### src/rtl/interval_timer_pkg.sv
// Shared types and defaults for the interval timer controller.
// Provides the FSM state enum and the default count width.
package interval_timer_pkg;

    localparam int DEF_WIDTH = 4;

    typedef enum logic [1:0] {
        IDLE = 2'd0,
        RUN  = 2'd1,
        HOLD = 2'd2
    } timer_state_e;

endpackage

### src/rtl/interval_timer_ctrl_if.sv
// Command/status bundle for the interval timer.
// master drives start/stop/pause/period/auto_reload; slave returns status.
interface interval_timer_ctrl_if #(
    parameter int WIDTH = 4
);
    logic             start;
    logic             stop;
    logic             pause;
    logic [WIDTH-1:0] period;
    logic             auto_reload;
    logic [WIDTH-1:0] count;
    logic             running;
    logic             paused;
    logic             expire;

    modport master (
        output start, stop, pause, period, auto_reload,
        input  count, running, paused, expire
    );

    modport slave (
        input  start, stop, pause, period, auto_reload,
        output count, running, paused, expire
    );
endinterface

### src/rtl/timer_count_dp.sv
// Counter datapath: WIDTH-bit register with sync clear and enable.
// Ports: clk, rst, clr, en, limit in; count, last (count == limit-1) out.
import interval_timer_pkg::*;

module timer_count_dp #(
    parameter int WIDTH = DEF_WIDTH
) (
    input  logic             clk,
    input  logic             rst,
    input  logic             clr,
    input  logic             en,
    input  logic [WIDTH-1:0] limit,
    output logic [WIDTH-1:0] count,
    output logic             last
);
    localparam logic [WIDTH-1:0] ONE = WIDTH'(1);

    always_ff @(posedge clk) begin
        if (rst || clr) begin
            count <= '0;
        end else if (en) begin
            count <= count + ONE;
        end
    end

    // limit is never 0 while counting, so limit-1 cannot underflow
    // in any state where last is consulted.
    assign last = (count == (limit - ONE));
endmodule

### src/rtl/interval_timer_ctrl.sv
// Programmable interval timer: start/stop/pause, one-shot or reload.
// Ports: clk, rst (sync, active-high), bus (slave modport of the if).
import interval_timer_pkg::*;

module interval_timer_ctrl #(
    parameter int WIDTH = DEF_WIDTH
) (
    input  logic                 clk,
    input  logic                 rst,
    interval_timer_ctrl_if.slave bus
);
    timer_state_e     state_q;
    timer_state_e     state_d;
    logic [WIDTH-1:0] period_q;
    logic             reload_q;
    logic             expire_q;
    logic             expire_d;
    logic             load;
    logic             clr;
    logic             en;
    logic             last;
    logic [WIDTH-1:0] cnt;

    timer_count_dp #(
        .WIDTH (WIDTH)
    ) u_dp (
        .clk   (clk),
        .rst   (rst),
        .clr   (clr),
        .en    (en),
        .limit (period_q),
        .count (cnt),
        .last  (last)
    );

    always_ff @(posedge clk) begin
        if (rst) begin
            state_q  <= IDLE;
            period_q <= '0;
            reload_q <= 1'b0;
            expire_q <= 1'b0;
        end else begin
            state_q  <= state_d;
            expire_q <= expire_d;
            if (load) begin
                period_q <= bus.period;
                reload_q <= bus.auto_reload;
            end
        end
    end

    // Priority: stop > start > pause. A zero-period start restarting
    // an active timer degenerates to stop; in IDLE it is ignored.
    always_comb begin
        state_d  = state_q;
        expire_d = 1'b0;
        load     = 1'b0;
        clr      = 1'b0;
        en       = 1'b0;
        if (bus.stop) begin
            state_d = IDLE;
            clr     = 1'b1;
        end else if (bus.start && (bus.period != '0)) begin
            state_d = RUN;
            load    = 1'b1;
            clr     = 1'b1;
        end else if (bus.start && (state_q != IDLE)) begin
            state_d = IDLE;
            clr     = 1'b1;
        end else begin
            unique case (state_q)
                IDLE: begin
                    clr = 1'b1;
                end
                // HOLD with pause low resumes counting in the same
                // cycle, so it shares the RUN advance path.
                RUN, HOLD: begin
                    if (bus.pause) begin
                        state_d = HOLD;
                    end else begin
                        state_d = RUN;
                        if (last) begin
                            clr      = 1'b1;
                            expire_d = 1'b1;
                            if (!reload_q) begin
                                state_d = IDLE;
                            end
                        end else begin
                            en = 1'b1;
                        end
                    end
                end
                default: begin
                    state_d = IDLE;
                    clr     = 1'b1;
                end
            endcase
        end
    end

    assign bus.count   = cnt;
    assign bus.running = (state_q != IDLE);
    assign bus.paused  = (state_q == HOLD);
    assign bus.expire  = expire_q;
endmodule

### src/flat_wrapper.sv
// flat-port wrapper written by rule: the top's interface ports become plain ports
module interval_timer_ctrl_flat 
#(
    parameter int WIDTH = DEF_WIDTH
)
  (clk, rst, bus_start, bus_stop, bus_pause, bus_period, bus_auto_reload, bus_count, bus_running, bus_paused, bus_expire);
  interval_timer_ctrl_if #(.WIDTH(WIDTH)) bus_i ();
  input  logic clk;
  input  logic rst;
  input wire logic [$bits(bus_i.start)-1:0] bus_start;
  input wire logic [$bits(bus_i.stop)-1:0] bus_stop;
  input wire logic [$bits(bus_i.pause)-1:0] bus_pause;
  input wire logic [$bits(bus_i.period)-1:0] bus_period;
  input wire logic [$bits(bus_i.auto_reload)-1:0] bus_auto_reload;
  output wire logic [$bits(bus_i.count)-1:0] bus_count;
  output wire logic [$bits(bus_i.running)-1:0] bus_running;
  output wire logic [$bits(bus_i.paused)-1:0] bus_paused;
  output wire logic [$bits(bus_i.expire)-1:0] bus_expire;
  assign bus_i.start = bus_start;
  assign bus_i.stop = bus_stop;
  assign bus_i.pause = bus_pause;
  assign bus_i.period = bus_period;
  assign bus_i.auto_reload = bus_auto_reload;
  assign bus_count = bus_i.count;
  assign bus_running = bus_i.running;
  assign bus_paused = bus_i.paused;
  assign bus_expire = bus_i.expire;
  interval_timer_ctrl #(.WIDTH(WIDTH)) u_core (.clk(clk), .rst(rst), .bus(bus_i));
endmodule
### config.mk
export PLATFORM = asap7
export DESIGN_NAME = interval_timer_ctrl_flat
export DESIGN_NICKNAME = d
export VERILOG_FILES = /design/src/rtl/interval_timer_pkg.sv /design/src/rtl/interval_timer_ctrl_if.sv /design/src/rtl/timer_count_dp.sv /design/src/rtl/interval_timer_ctrl.sv /design/src/flat_wrapper.sv
export SDC_FILE = /design/constraint.sdc
export NUM_CORES = 1
export LEC_CHECK = 0
export ABC_AREA = 1
export BUFFER_PORTS_ARGS = -buffer_cell BUFx2_ASAP7_75t_R
export CORE_MARGIN = 1.2
export CORE_UTILIZATION = 58
export CORNER = TC
export CTS_BUF_LIST = BUFx8_ASAP7_75t_R
export CTS_CLUSTER_SIZE = 16
export DETAILED_ROUTE_END_ITERATION = 7
export PLACE_DENSITY = 0.83
export SLEW_MARGIN = 25
export SYNTH_ARGS = -nofsm -noshare
export SYNTH_HDL_FRONTEND = slang
export SYNTH_SLANG_ARGS = --single-unit
### constraint.sdc
# times in ps, capacitances in fF
create_clock -name clk -period 270 [get_ports clk]
set_clock_uncertainty 20 [all_clocks]
set_input_delay 13.5 -clock clk [delete_from_list [all_inputs] [get_ports clk]]
set_output_delay 13.5 -clock clk [all_outputs]
set_load 0.5 [all_outputs]
==> run_results.csv, run 1 <==
group,metric,value,unit
route,wire_per_inst,1.40,um
route,viasPerCell,5.28,
logic_synthesis,synthTopCellsByArea,"DFFHQNx1 26%, AOI21x1 11%, NAND2x1 9.3%, OAI21x1 7.9%, XOR2x2 7.3%",
sta,grt_setup_unrepaired,"false",
sta,whs,1.06,ps
floorplan,start_util,61.3,%
flow_run,maxCapViolCount,0,
pwr,cellPowerDensity,8640,nW/um^2
logic_synthesis,synth_seq_cells,12,
route,drt-pass1-iter-count,4,
floorplan,core_area,21.6,um^2
critical_path,cp.required,286,ps
placed_design,port-buffer-count,16,
critical_path,cp_slowest_cell,"DFFHQNx2",
final_layout,n_fill_cell,101,
route,m4_length,16,um
global_routing,grt_pass1_vias,1004,
clocking,cts_buffers,3,
logic_synthesis,syn_inst,104,
critical_path,critPathKind,"register to register",
placed_design,dp_hpwl,163,um
sta,fin_crit,256,ps
pwr,p_clk_share,37.0,%
logic_synthesis,synth_comb_area_leader,"simple AND/OR/NAND/NOR gates",
sta,max_slew_margin,71.8,%
route,routed.top_layer,"M5",
critical_path,worstSetupStartpointType,"register",
critical_path,crit_fanout,6,
clocking,cts_buffer_depth,2,
floorplan,die_area,51.4,um^2
final_layout,most-common-layout-cells,"33 x BUFx2, 14 x NAND2x1, 12 x AOI21x1, 11 x INVx1, 11 x DFFHQNx1",
floorplan,die_h,7.17,um
clocking,cts_sinks,12,
logic_synthesis,synth.top_cell.area_share,26.5,%
sta,fin_setup_tns,0,ps
critical_path,critPathMaxStageDelay,79,ps
logic_synthesis,synth_simple_gate_area_share,29.6,%
floorplan,die_w,7.17,um
logic_synthesis,netlist_area,13.2,um^2
route,m3RoutedLength,136,um
clocking,path_clk_slew,12,ps
final_layout,insertedDiodeCount,0,
route,vias,930,
global_routing,track_usage,6.75,%
logic_synthesis,syn_nets,114,
sta,tightest_slew,90.4,ps
global_routing,grt-ovfl-total,0,
status,status,"finished clean",
logic_synthesis,synth_compound_area_share,23.6,%
route,wl,246,um
logic_synthesis,synthAdderAreaFrac,0,%
pwr,p_leak,15.3,nW
final_layout,syn2layout_area_growth,30.6,%
logic_synthesis,synth_warnings,1,
route,drtAntennaViolNets,0,
clocking,cts_tree,"done",
sta,finalHoldViolCount,0,
worst_hold_path,hold_class,"input port to register",
sta,fin_crit_sh,94.9,%
critical_path,crit_arrival,272,ps
pwr,combPwrFrac,24.2,%
final_layout,fin_nets,154,
floorplan,rows,17,
clocking,clk_latency,43,ps
pwr,swShare,25.4,%
route,wl_m2,87,um
clocking,h-tree-depth,1,
route,drtIter0Drc,4,
logic_synthesis,synth.largest_area_cell,"DFFHQNx1",
sta,finalSetupViolCount,0,
logic_synthesis,syn_avg_cell_area,0.127,um^2
pwr,power_switching,0.0000379,W
pwr,power_frac_seq,38.8,%
critical_path,path_cells,"NAND3x2, BUFx3, XOR2x2, NAND2x1, NOR2x2, OAI21x1, AOI21x1",
final_layout,drive_above_1_share,50.7,%
logic_synthesis,synth_xor_area_share,9.82,%
final_layout,final_common_cell,"BUFx2",
placed_design,gp_congestion,0.480,
global_routing,grt_max_degree,11,
logic_synthesis,synth_cell_types,27,
global_routing,grt_first_pass_wirelength,432,um
floorplan,io_pins,17,
clocking,cts-root-buf,"BUFx8",
pwr,irDropWorstVdd,3730,uV
sta,final_max_slew_viol_count,0,
logic_synthesis,seq_area_frac_synth,26.5,%
critical_path,cp-end-kind,"register",
pwr,intPower,0.000111,W
sta,max_freq,3900,MHz
route,drc_errors,0,
## layer usage
metal	track usage, %	vias to the layer above
M1	-	397
M2	11.7	484
M3	16.0	38
M4	2.64	11
M5	1.95	0
M6	0	0
M7	0	-
## cells in the mapped netlist
cell	count
OAI21x1	9
AO21x1	1
NOR2x1	7
NAND3x1	1
NAND3x2	1
XOR2x1	1
DFFHQNx1	12
AND3x1	1
XNOR2x2	1
OA21x2	4
NOR2x2	3
NAND2x2	4
INVx4	1
NAND2x1	14
BUFx2	1
XOR2x2	6
INVx1	11
BUFx6f	2
NOR3x1	1
BUFx3	1
BUFx4f	1
AND2x2	2
INVx3	1
OR2x2	2
INVx2	3
AOI211x1	1
AOI21x1	12
## worst max-delay path: cells and delay by family, from the launching register on
kind                      cells  cell delay (ps)
buffers and inverters         1               25
DFF                           1               79
AOI/OAI and AO/OA             2               29
and+or+nand+nor               3               68
xor gates and xnor gates      1               27
## sequential cells by signal (all words and copies together) (netlist names)
name               count
u_core.period_q        4
u_core.u_dp.count      4
u_core.state_q         2
u_core.bus.expire      1
u_core.reload_q        1
## timing repair
item                                    CTS  global route
endpoints found under the hold margin    12             0
setup buffers                             0             2
gates resized for setup                   0             1
hold buffers                             17             0
endpoints found under the setup margin    0             4
## final timing paths
check / start / to / slack, ps / cells past startpoint
worst max-delay path: u_core.period_q[1] / u_core.u_dp.count[2] / 14 / 7
worst min-delay path: rst / u_core.period_q[1] / 1 / 4
worst max register to register: u_core.period_q[1] / u_core.u_dp.count[2] / 14 / 7
worst min register to register: u_core.period_q[3] / u_core.period_q[3] / 54 / 2
## power groups by stage
stage | sequential (W) | clock (W) | combinational (W)
finish | 0.0000578 | 0.0000552 | 0.0000361
detailed placement | 0.0000590 | 0 | 0.0000297
global route | 0.0000579 | 0.0000571 | 0.0000377
global placement | 0.0000589 | 0 | 0.0000296
CTS | 0.0000577 | 0.0000563 | 0.0000339
floorplan | 0.0000581 | 0 | 0.0000264
## cells by family after synthesis
group | after synthesis
buffers and inverters | 21
DFF | 12
xor gates and xnor gates | 8
AOI/OAI and AO/OA | 27
and+or+nand+nor | 36
## area by class of cell
| class | instances | area [um^2] | area share [%] |
|---|---|---|---|
| clock buffer | 3 | 0.525 | 3.04 |
| inverter | 16 | 0.816 | 4.73 |
| timing repair buffer | 40 | 3.08 | 17.8 |
| multi-input combinational | 71 | 8.33 | 48.3 |
| sequential | 12 | 3.51 | 20.4 |
| tap | 34 | 0.991 | 5.75 |
## per-stage QoR
stage	std cells	power (W)	instance area, um^2	util, %	worst slack, ps
3_5_place_dp	154	0.0000888	15.3	70.9	0.308
2_1_floorplan	104	0.0000845	13.2	-	25.2
4_1_cts	174	0.000148	17.1	79.1	3.22
6_report	176	0.000149	17.2	80.0	13.8
3_3_place_gp	154	0.0000885	15.3	70.9	3.93
5_1_grt	176	0.000153	17.2	80.0	3.41
Power figures use the tool's default switching activity.
==> inputs of run 2 (changes only) <==
--- a/config.mk
+++ b/config.mk
@@ -8,12 +8,13 @@
 export ABC_AREA = 1
 export BUFFER_PORTS_ARGS = -buffer_cell BUFx2_ASAP7_75t_R
 export CORE_MARGIN = 1.2
-export CORE_UTILIZATION = 58
+export CORE_UTILIZATION = 44
 export CORNER = TC
 export CTS_BUF_LIST = BUFx8_ASAP7_75t_R
 export CTS_CLUSTER_SIZE = 16
 export DETAILED_ROUTE_END_ITERATION = 7
-export PLACE_DENSITY = 0.83
+export PLACE_DENSITY = 0.66
+export RECOVER_POWER = 25
 export SLEW_MARGIN = 25
 export SYNTH_ARGS = -nofsm -noshare
 export SYNTH_HDL_FRONTEND = slang
==> run_results.csv, run 2 (same netlist as run 1, synthesis figures left out) <==
group,metric,value,unit
status,status,"finished clean",
route,drt-pass1-iter-count,2,
route,drc_errors,0,
critical_path,crit_fanout,5,
placed_design,place_area,15.5,um^2
floorplan,die_h,7.88,um
placed_design,gp_congestion,0.470,
sta,fin_setup_tns,0,ps
clocking,cts_sinks,12,
critical_path,worstSetupStartpointType,"register",
pwr,irDropWorstVdd,3600,uV
pwr,intPower,0.000110,W
final_layout,final_area,17.2,um^2
sta,tightest_slew,92.7,ps
floorplan,start_util,47.7,%
route,drtIter0Drc,1,
sta,final_max_slew_viol_count,0,
critical_path,reg2regPathDepth,6,
clocking,cts_buffer_depth,2,
clocking,cts-root-buf,"BUFx8",
final_layout,top_regs,"u_core.period_q: 4 flops, u_core.u_dp.count: 4 flops, u_core.state_q: 2 flops",
clocking,path_clk_slew,11,ps
floorplan,rows,19,
route,viasPerCell,4.90,
pwr,cellPowerDensity,8590,nW/um^2
sta,fin_crit,255,ps
global_routing,grt_first_pass_wirelength,381,um
floorplan,core_area,27.7,um^2
clocking,cts_tree,"done",
critical_path,cp-end-kind,"register",
pwr,power_frac_seq,38.4,%
pwr,power_switching,0.0000380,W
global_routing,track_usage,4.86,%
floorplan,die_w,7.88,um
critical_path,crit_arrival,272,ps
final_layout,insertedDiodeCount,0,
placed_design,dp_cells,158,
clocking,clk_latency,43,ps
critical_path,cp_slowest_cell,"DFFHQNx1",
route,wl,210,um
route,drtAntennaViolNets,0,
placed_design,port-buffer-count,16,
worst_hold_path,min_from,"rst",
sta,grt_setup_unrepaired,"false",
worst_hold_path,holdPathStages,4,
critical_path,r2r_slack,15,ps
placed_design,dp_hpwl,172,um
route,wire_per_inst,1.18,um
sta,finalHoldViolCount,0,
global_routing,grt-ovfl-total,0,
floorplan,io_pins,17,
clocking,h-tree-depth,1,
critical_path,path_cells,"NAND3x2, XNOR2x2, NOR2x2, NAND2x2, OAI21x1, AOI21x1",
pwr,combPwrFrac,23.7,%
route,vias,873,
critical_path,crit_buf_inv,0,
sta,max_freq,3920,MHz
final_layout,stdcell_count,178,
critical_path,crit_family,"flip-flops",
floorplan,die_area,62.1,um^2
worst_hold_path,hold_end,"u_core.period_q[1]",
clocking,cts_buffers,3,
critical_path,critPathMaxStageDelay,70,ps
final_layout,fin_nets,152,
critical_path,r2r_end,"u_core.u_dp.count[0]",
final_layout,final_common_cell,"BUFx2",
sta,max_slew_margin,71.0,%
critical_path,critPathKind,"register to register",
sta,finalSetupViolCount,0,
pwr,p_clk_share,37.9,%
worst_hold_path,hold_class,"input port to register",
pwr,swShare,25.7,%
critical_path,r2r_start,"u_core.period_q[2]",
final_layout,most-common-layout-cells,"33 x BUFx2, 14 x NAND2x1, 12 x AOI21x1, 12 x DFFHQNx1, 11 x INVx1",
global_routing,grt_pass1_vias,941,
pwr,p_leak,15.2,nW
flow_run,maxCapViolCount,0,
global_routing,grt_max_degree,11,
critical_path,cp.required,287,ps
final_layout,syn2layout_area_growth,30.5,%
final_layout,drive_above_1_share,49.3,%
sta,fin_crit_sh,94.4,%
run 2: changes by cell type in the layout (fill, tap and decap cells not counted), sizes merged:
cell,before,now
BUF,43,41
run 2: worst max-delay path by stage:
stage | from | end | depth (start not counted)
detailed placement | u_core.period_q[2] | u_core.u_dp.count[2] | 7
global placement | u_core.period_q[2] | u_core.u_dp.count[0] | 7
global route | u_core.period_q[2] | u_core.u_dp.count[0] | 6
CTS | u_core.period_q[2] | u_core.u_dp.count[2] | 6
floorplan | u_core.period_q[2] | u_core.u_dp.count[0] | 7
finish | u_core.period_q[2] | u_core.u_dp.count[0] | 6
run 2: through the flow:
stage / util, % / setup slack [ps] / total power, W / hold WS [ps]
CTS: 62.2 / 13.5 / 0.000148 / 2.36
global placement: 55.8 / 12.4 / 0.0000891 / 18.9
floorplan: - / 25.2 / 0.0000845 / 0.528
finish: 62.2 / 15.2 / 0.000148 / 2.68
detailed placement: 55.8 / 11.4 / 0.0000893 / 19.5
global route: 62.2 / 5.23 / 0.000152 / 3.84
run 2: tightest hold or removal path: stages:
cell and delay (ps):
BUFx2 13, BUFx2 24, AOI21x1 10, OA21x2 16
run 2: final cells by class:
| class | count | area, um^2 |
|---|---|---|
| Clock buffer | 3 | 0.525 |
| Sequential cell | 12 | 3.50 |
| Tap cell | 38 | 1.11 |
| Multi-Input combinational cell | 71 | 8.33 |
| Inverter | 16 | 0.816 |
| Timing Repair Buffer | 38 | 2.96 |
| Fill cell | 149 | 10.5 |
run 2: repair_timing:
item | in CTS | in global routing
resized for setup | 0 | 0
endpoints found under the hold margin | 12 | 0
hold buffers | 17 | 0
setup buffers | 0 | 0
run 2: metal layers:
layer	global-route usage (%)	wire length, um	vias up
M7	0	0	-
M3	9.85	103	20
M4	1.72	9	12
M1	-	-	393
M6	0	0	0
M5	2.12	12	0
M2	9.99	85	448
run 2: power groups by stage:
stage | clock [W] | combinational, W | sequential, W
after floorplan | 0 | 0.0000264 | 0.0000581
after global placement | 0 | 0.0000308 | 0.0000582
after detailed placement | 0 | 0.0000311 | 0.0000582
after CTS | 0.0000564 | 0.0000352 | 0.0000569
after global routing | 0.0000581 | 0.0000371 | 0.0000569
final | 0.0000561 | 0.0000351 | 0.0000569
==> inputs of run 3 (changes only) <==
==> constraint.sdc (replaced) <==
# times in ps, capacitances in fF
create_clock -name clk -period 290 [get_ports clk]
set_clock_uncertainty 20 [all_clocks]
set_input_delay 14.5 -clock clk [delete_from_list [all_inputs] [get_ports clk]]
set_output_delay 14.5 -clock clk [all_outputs]
set_load 0.5 [all_outputs]
==> run_results.csv, run 3 (same netlist as run 1, synthesis figures left out) <==
group,metric,value,unit
final_layout,fin_nets,150,
sta,tightest_slew,92.0,ps
final_layout,insertedDiodeCount,0,
floorplan,core_area,27.7,um^2
final_layout,final_common_cell,"BUFx2",
worst_hold_path,hold_class,"input port to register",
critical_path,cp.required,306,ps
critical_path,crit_arrival,288,ps
floorplan,io_pins,17,
critical_path,crit_path_start,"u_core.period_q[1]",
route,vias,915,
route,viasPerCell,5.20,
sta,finalHoldViolCount,0,
route,drt-pass1-iter-count,2,
critical_path,crit_fanout,6,
global_routing,grt_max_degree,11,
clocking,cts_tree,"done",
placed_design,port-buffer-count,16,
route,drc_errors,0,
route,drtIter0Drc,1,
placed_design,gp_congestion,0.470,
floorplan,rows,19,
sta,finalWorstSetupSlack,17.9,ps
critical_path,cp-endpoint,"u_core.u_dp.count[2]",
critical_path,r2r_end,"u_core.u_dp.count[2]",
status,status,"finished clean",
route,drtAntennaViolNets,0,
placed_design,dp_hpwl,167,um
clocking,cts_buffers,3,
global_routing,track_usage,5.08,%
critical_path,r2r_slack,18,ps
clocking,path_clk_slew,12,ps
route,wl,218,um
floorplan,die_area,62.1,um^2
final_layout,drive_above_1_share,48.6,%
sta,grt_setup_unrepaired,"false",
critical_path,reg2regPathDepth,6,
critical_path,cp_slowest_cell,"DFFHQNx1",
clocking,cts_sinks,12,
global_routing,grt_first_pass_wirelength,385,um
placed_design,place_area,15.2,um^2
flow_run,maxCapViolCount,0,
pwr,cellPowerDensity,8110,nW/um^2
critical_path,critPathKind,"register to register",
final_layout,syn2layout_area_growth,28.3,%
clocking,h-tree-depth,1,
floorplan,die_w,7.88,um
sta,fin_crit,272,ps
final_layout,top_regs,"u_core.period_q: 4 flops, u_core.u_dp.count: 4 flops, u_core.state_q: 2 flops",
global_routing,grt-ovfl-total,0,
sta,finalSetupViolCount,0,
clocking,clk_latency,43,ps
sta,max_freq,3680,MHz
floorplan,die_h,7.88,um
sta,fin_crit_sh,93.8,%
pwr,irDropWorstVdd,2740,uV
critical_path,path_cells,"NAND3x2, XNOR2x2, NOR2x2, NAND2x2, OAI21x1, AOI21x1",
critical_path,critPathMaxStageDelay,81,ps
pwr,p_leak,14.5,nW
clocking,cts-root-buf,"BUFx8",
route,wire_per_inst,1.24,um
sta,fin_setup_tns,0,ps
final_layout,final_area,16.9,um^2
critical_path,worstSetupStartpointType,"register",
critical_path,cp-end-kind,"register",
critical_path,r2r_start,"u_core.period_q[1]",
clocking,cts_buffer_depth,2,
placed_design,dp_slack,16.1,ps
sta,max_slew_margin,71.2,%
floorplan,start_util,47.7,%
final_layout,most-common-layout-cells,"33 x BUFx2, 14 x NAND2x1, 12 x AOI21x1, 12 x DFFHQNx1, 11 x INVx1",
worst_hold_path,min_from,"rst",
sta,final_max_slew_viol_count,0,
pwr,p_total,0.000137,W
clocking,cts_setup_buffers,0,
global_routing,grt_pass1_vias,980,
==> run 3: changes by cell type in the layout (fill, tap and decap cells not counted), sizes merged <==
cell	previous run	this run
BUF	41	39
==> run 3: worst min-delay path by stage <==
| stage | to | slack [ps] | cells past startpoint |
|---|---|---|---|
| 2_1_floorplan | u_core.state_q[1] | 2 | 1 |
| 3_3_place_gp | u_core.reload_q | 20 | 2 |
| 3_5_place_dp | u_core.reload_q | 20 | 2 |
| 4_1_cts | u_core.period_q[3] | 2 | 4 |
| 5_1_grt | u_core.period_q[1] | 4 | 4 |
| 6_report | u_core.period_q[1] | 3 | 4 |
==> run 3: cell type report <==
cell class / instances / area [um^2]
sequential: 12 / 3.50
clock buffer: 3 / 0.525
multi-input combinational: 71 / 8.33
timing repair buffer: 36 / 2.67
fill: 154 / 10.8
tap: 38 / 1.11
inverter: 16 / 0.816
==> run 3: what timing repair did <==
item,in CTS,in global routing
endpoints found under the hold margin,12,0
hold buffers,17,0
resized for setup,0,0
==> run 3: report_power, final <==
| group | leakage (nW) | internal [W] | total [W] | switching, W |
|---|---|---|---|---|
| registers | 2.66 | 0.0000514 | 0.0000537 | 0.00000229 |
| clock network | 0.716 | 0.0000350 | 0.0000524 | 0.0000174 |
| logic | 11.1 | 0.0000153 | 0.0000312 | 0.0000159 |
| total | 14.5 | 0.000102 | 0.000137 | 0.0000355 |
==> run 3: through the flow <==
stage / util (%) / hold slack [ps] / std cells
3_5_place_dp: 54.8 / 20.4 / 156
3_3_place_gp: 54.8 / 19.9 / 156
6_report: 61.2 / 2.57 / 176
5_1_grt: 61.2 / 3.72 / 176
4_1_cts: 61.2 / 2.28 / 176
2_1_floorplan: - / 1.53 / 104
==> run 3: routing by layer <==
metal / wire (um) / global-route usage [%] / part of all wire, % / up-vias
M7: 0 / 0 / 0 / -
M6: 0 / 0 / 0 / 0
M5: 13 / 2.82 / 6.0 / 0
M4: 12 / 2.07 / 5.5 / 14
M3: 111 / 10.6 / 51 / 28
M2: 80 / 9.38 / 37 / 485
M1: - / - / - / 388
==> run 3: worst max-delay path, delay by kind of cell, from the launching register on <==
| family | cells | cell delay (ps) |
|---|---|---|
| DFF | 1 | 81 |
| and+or+nand+nor | 3 | 70 |
| xor gates and xnor gates | 1 | 45 |
| AOI/OAI and AO/OA | 2 | 47 |
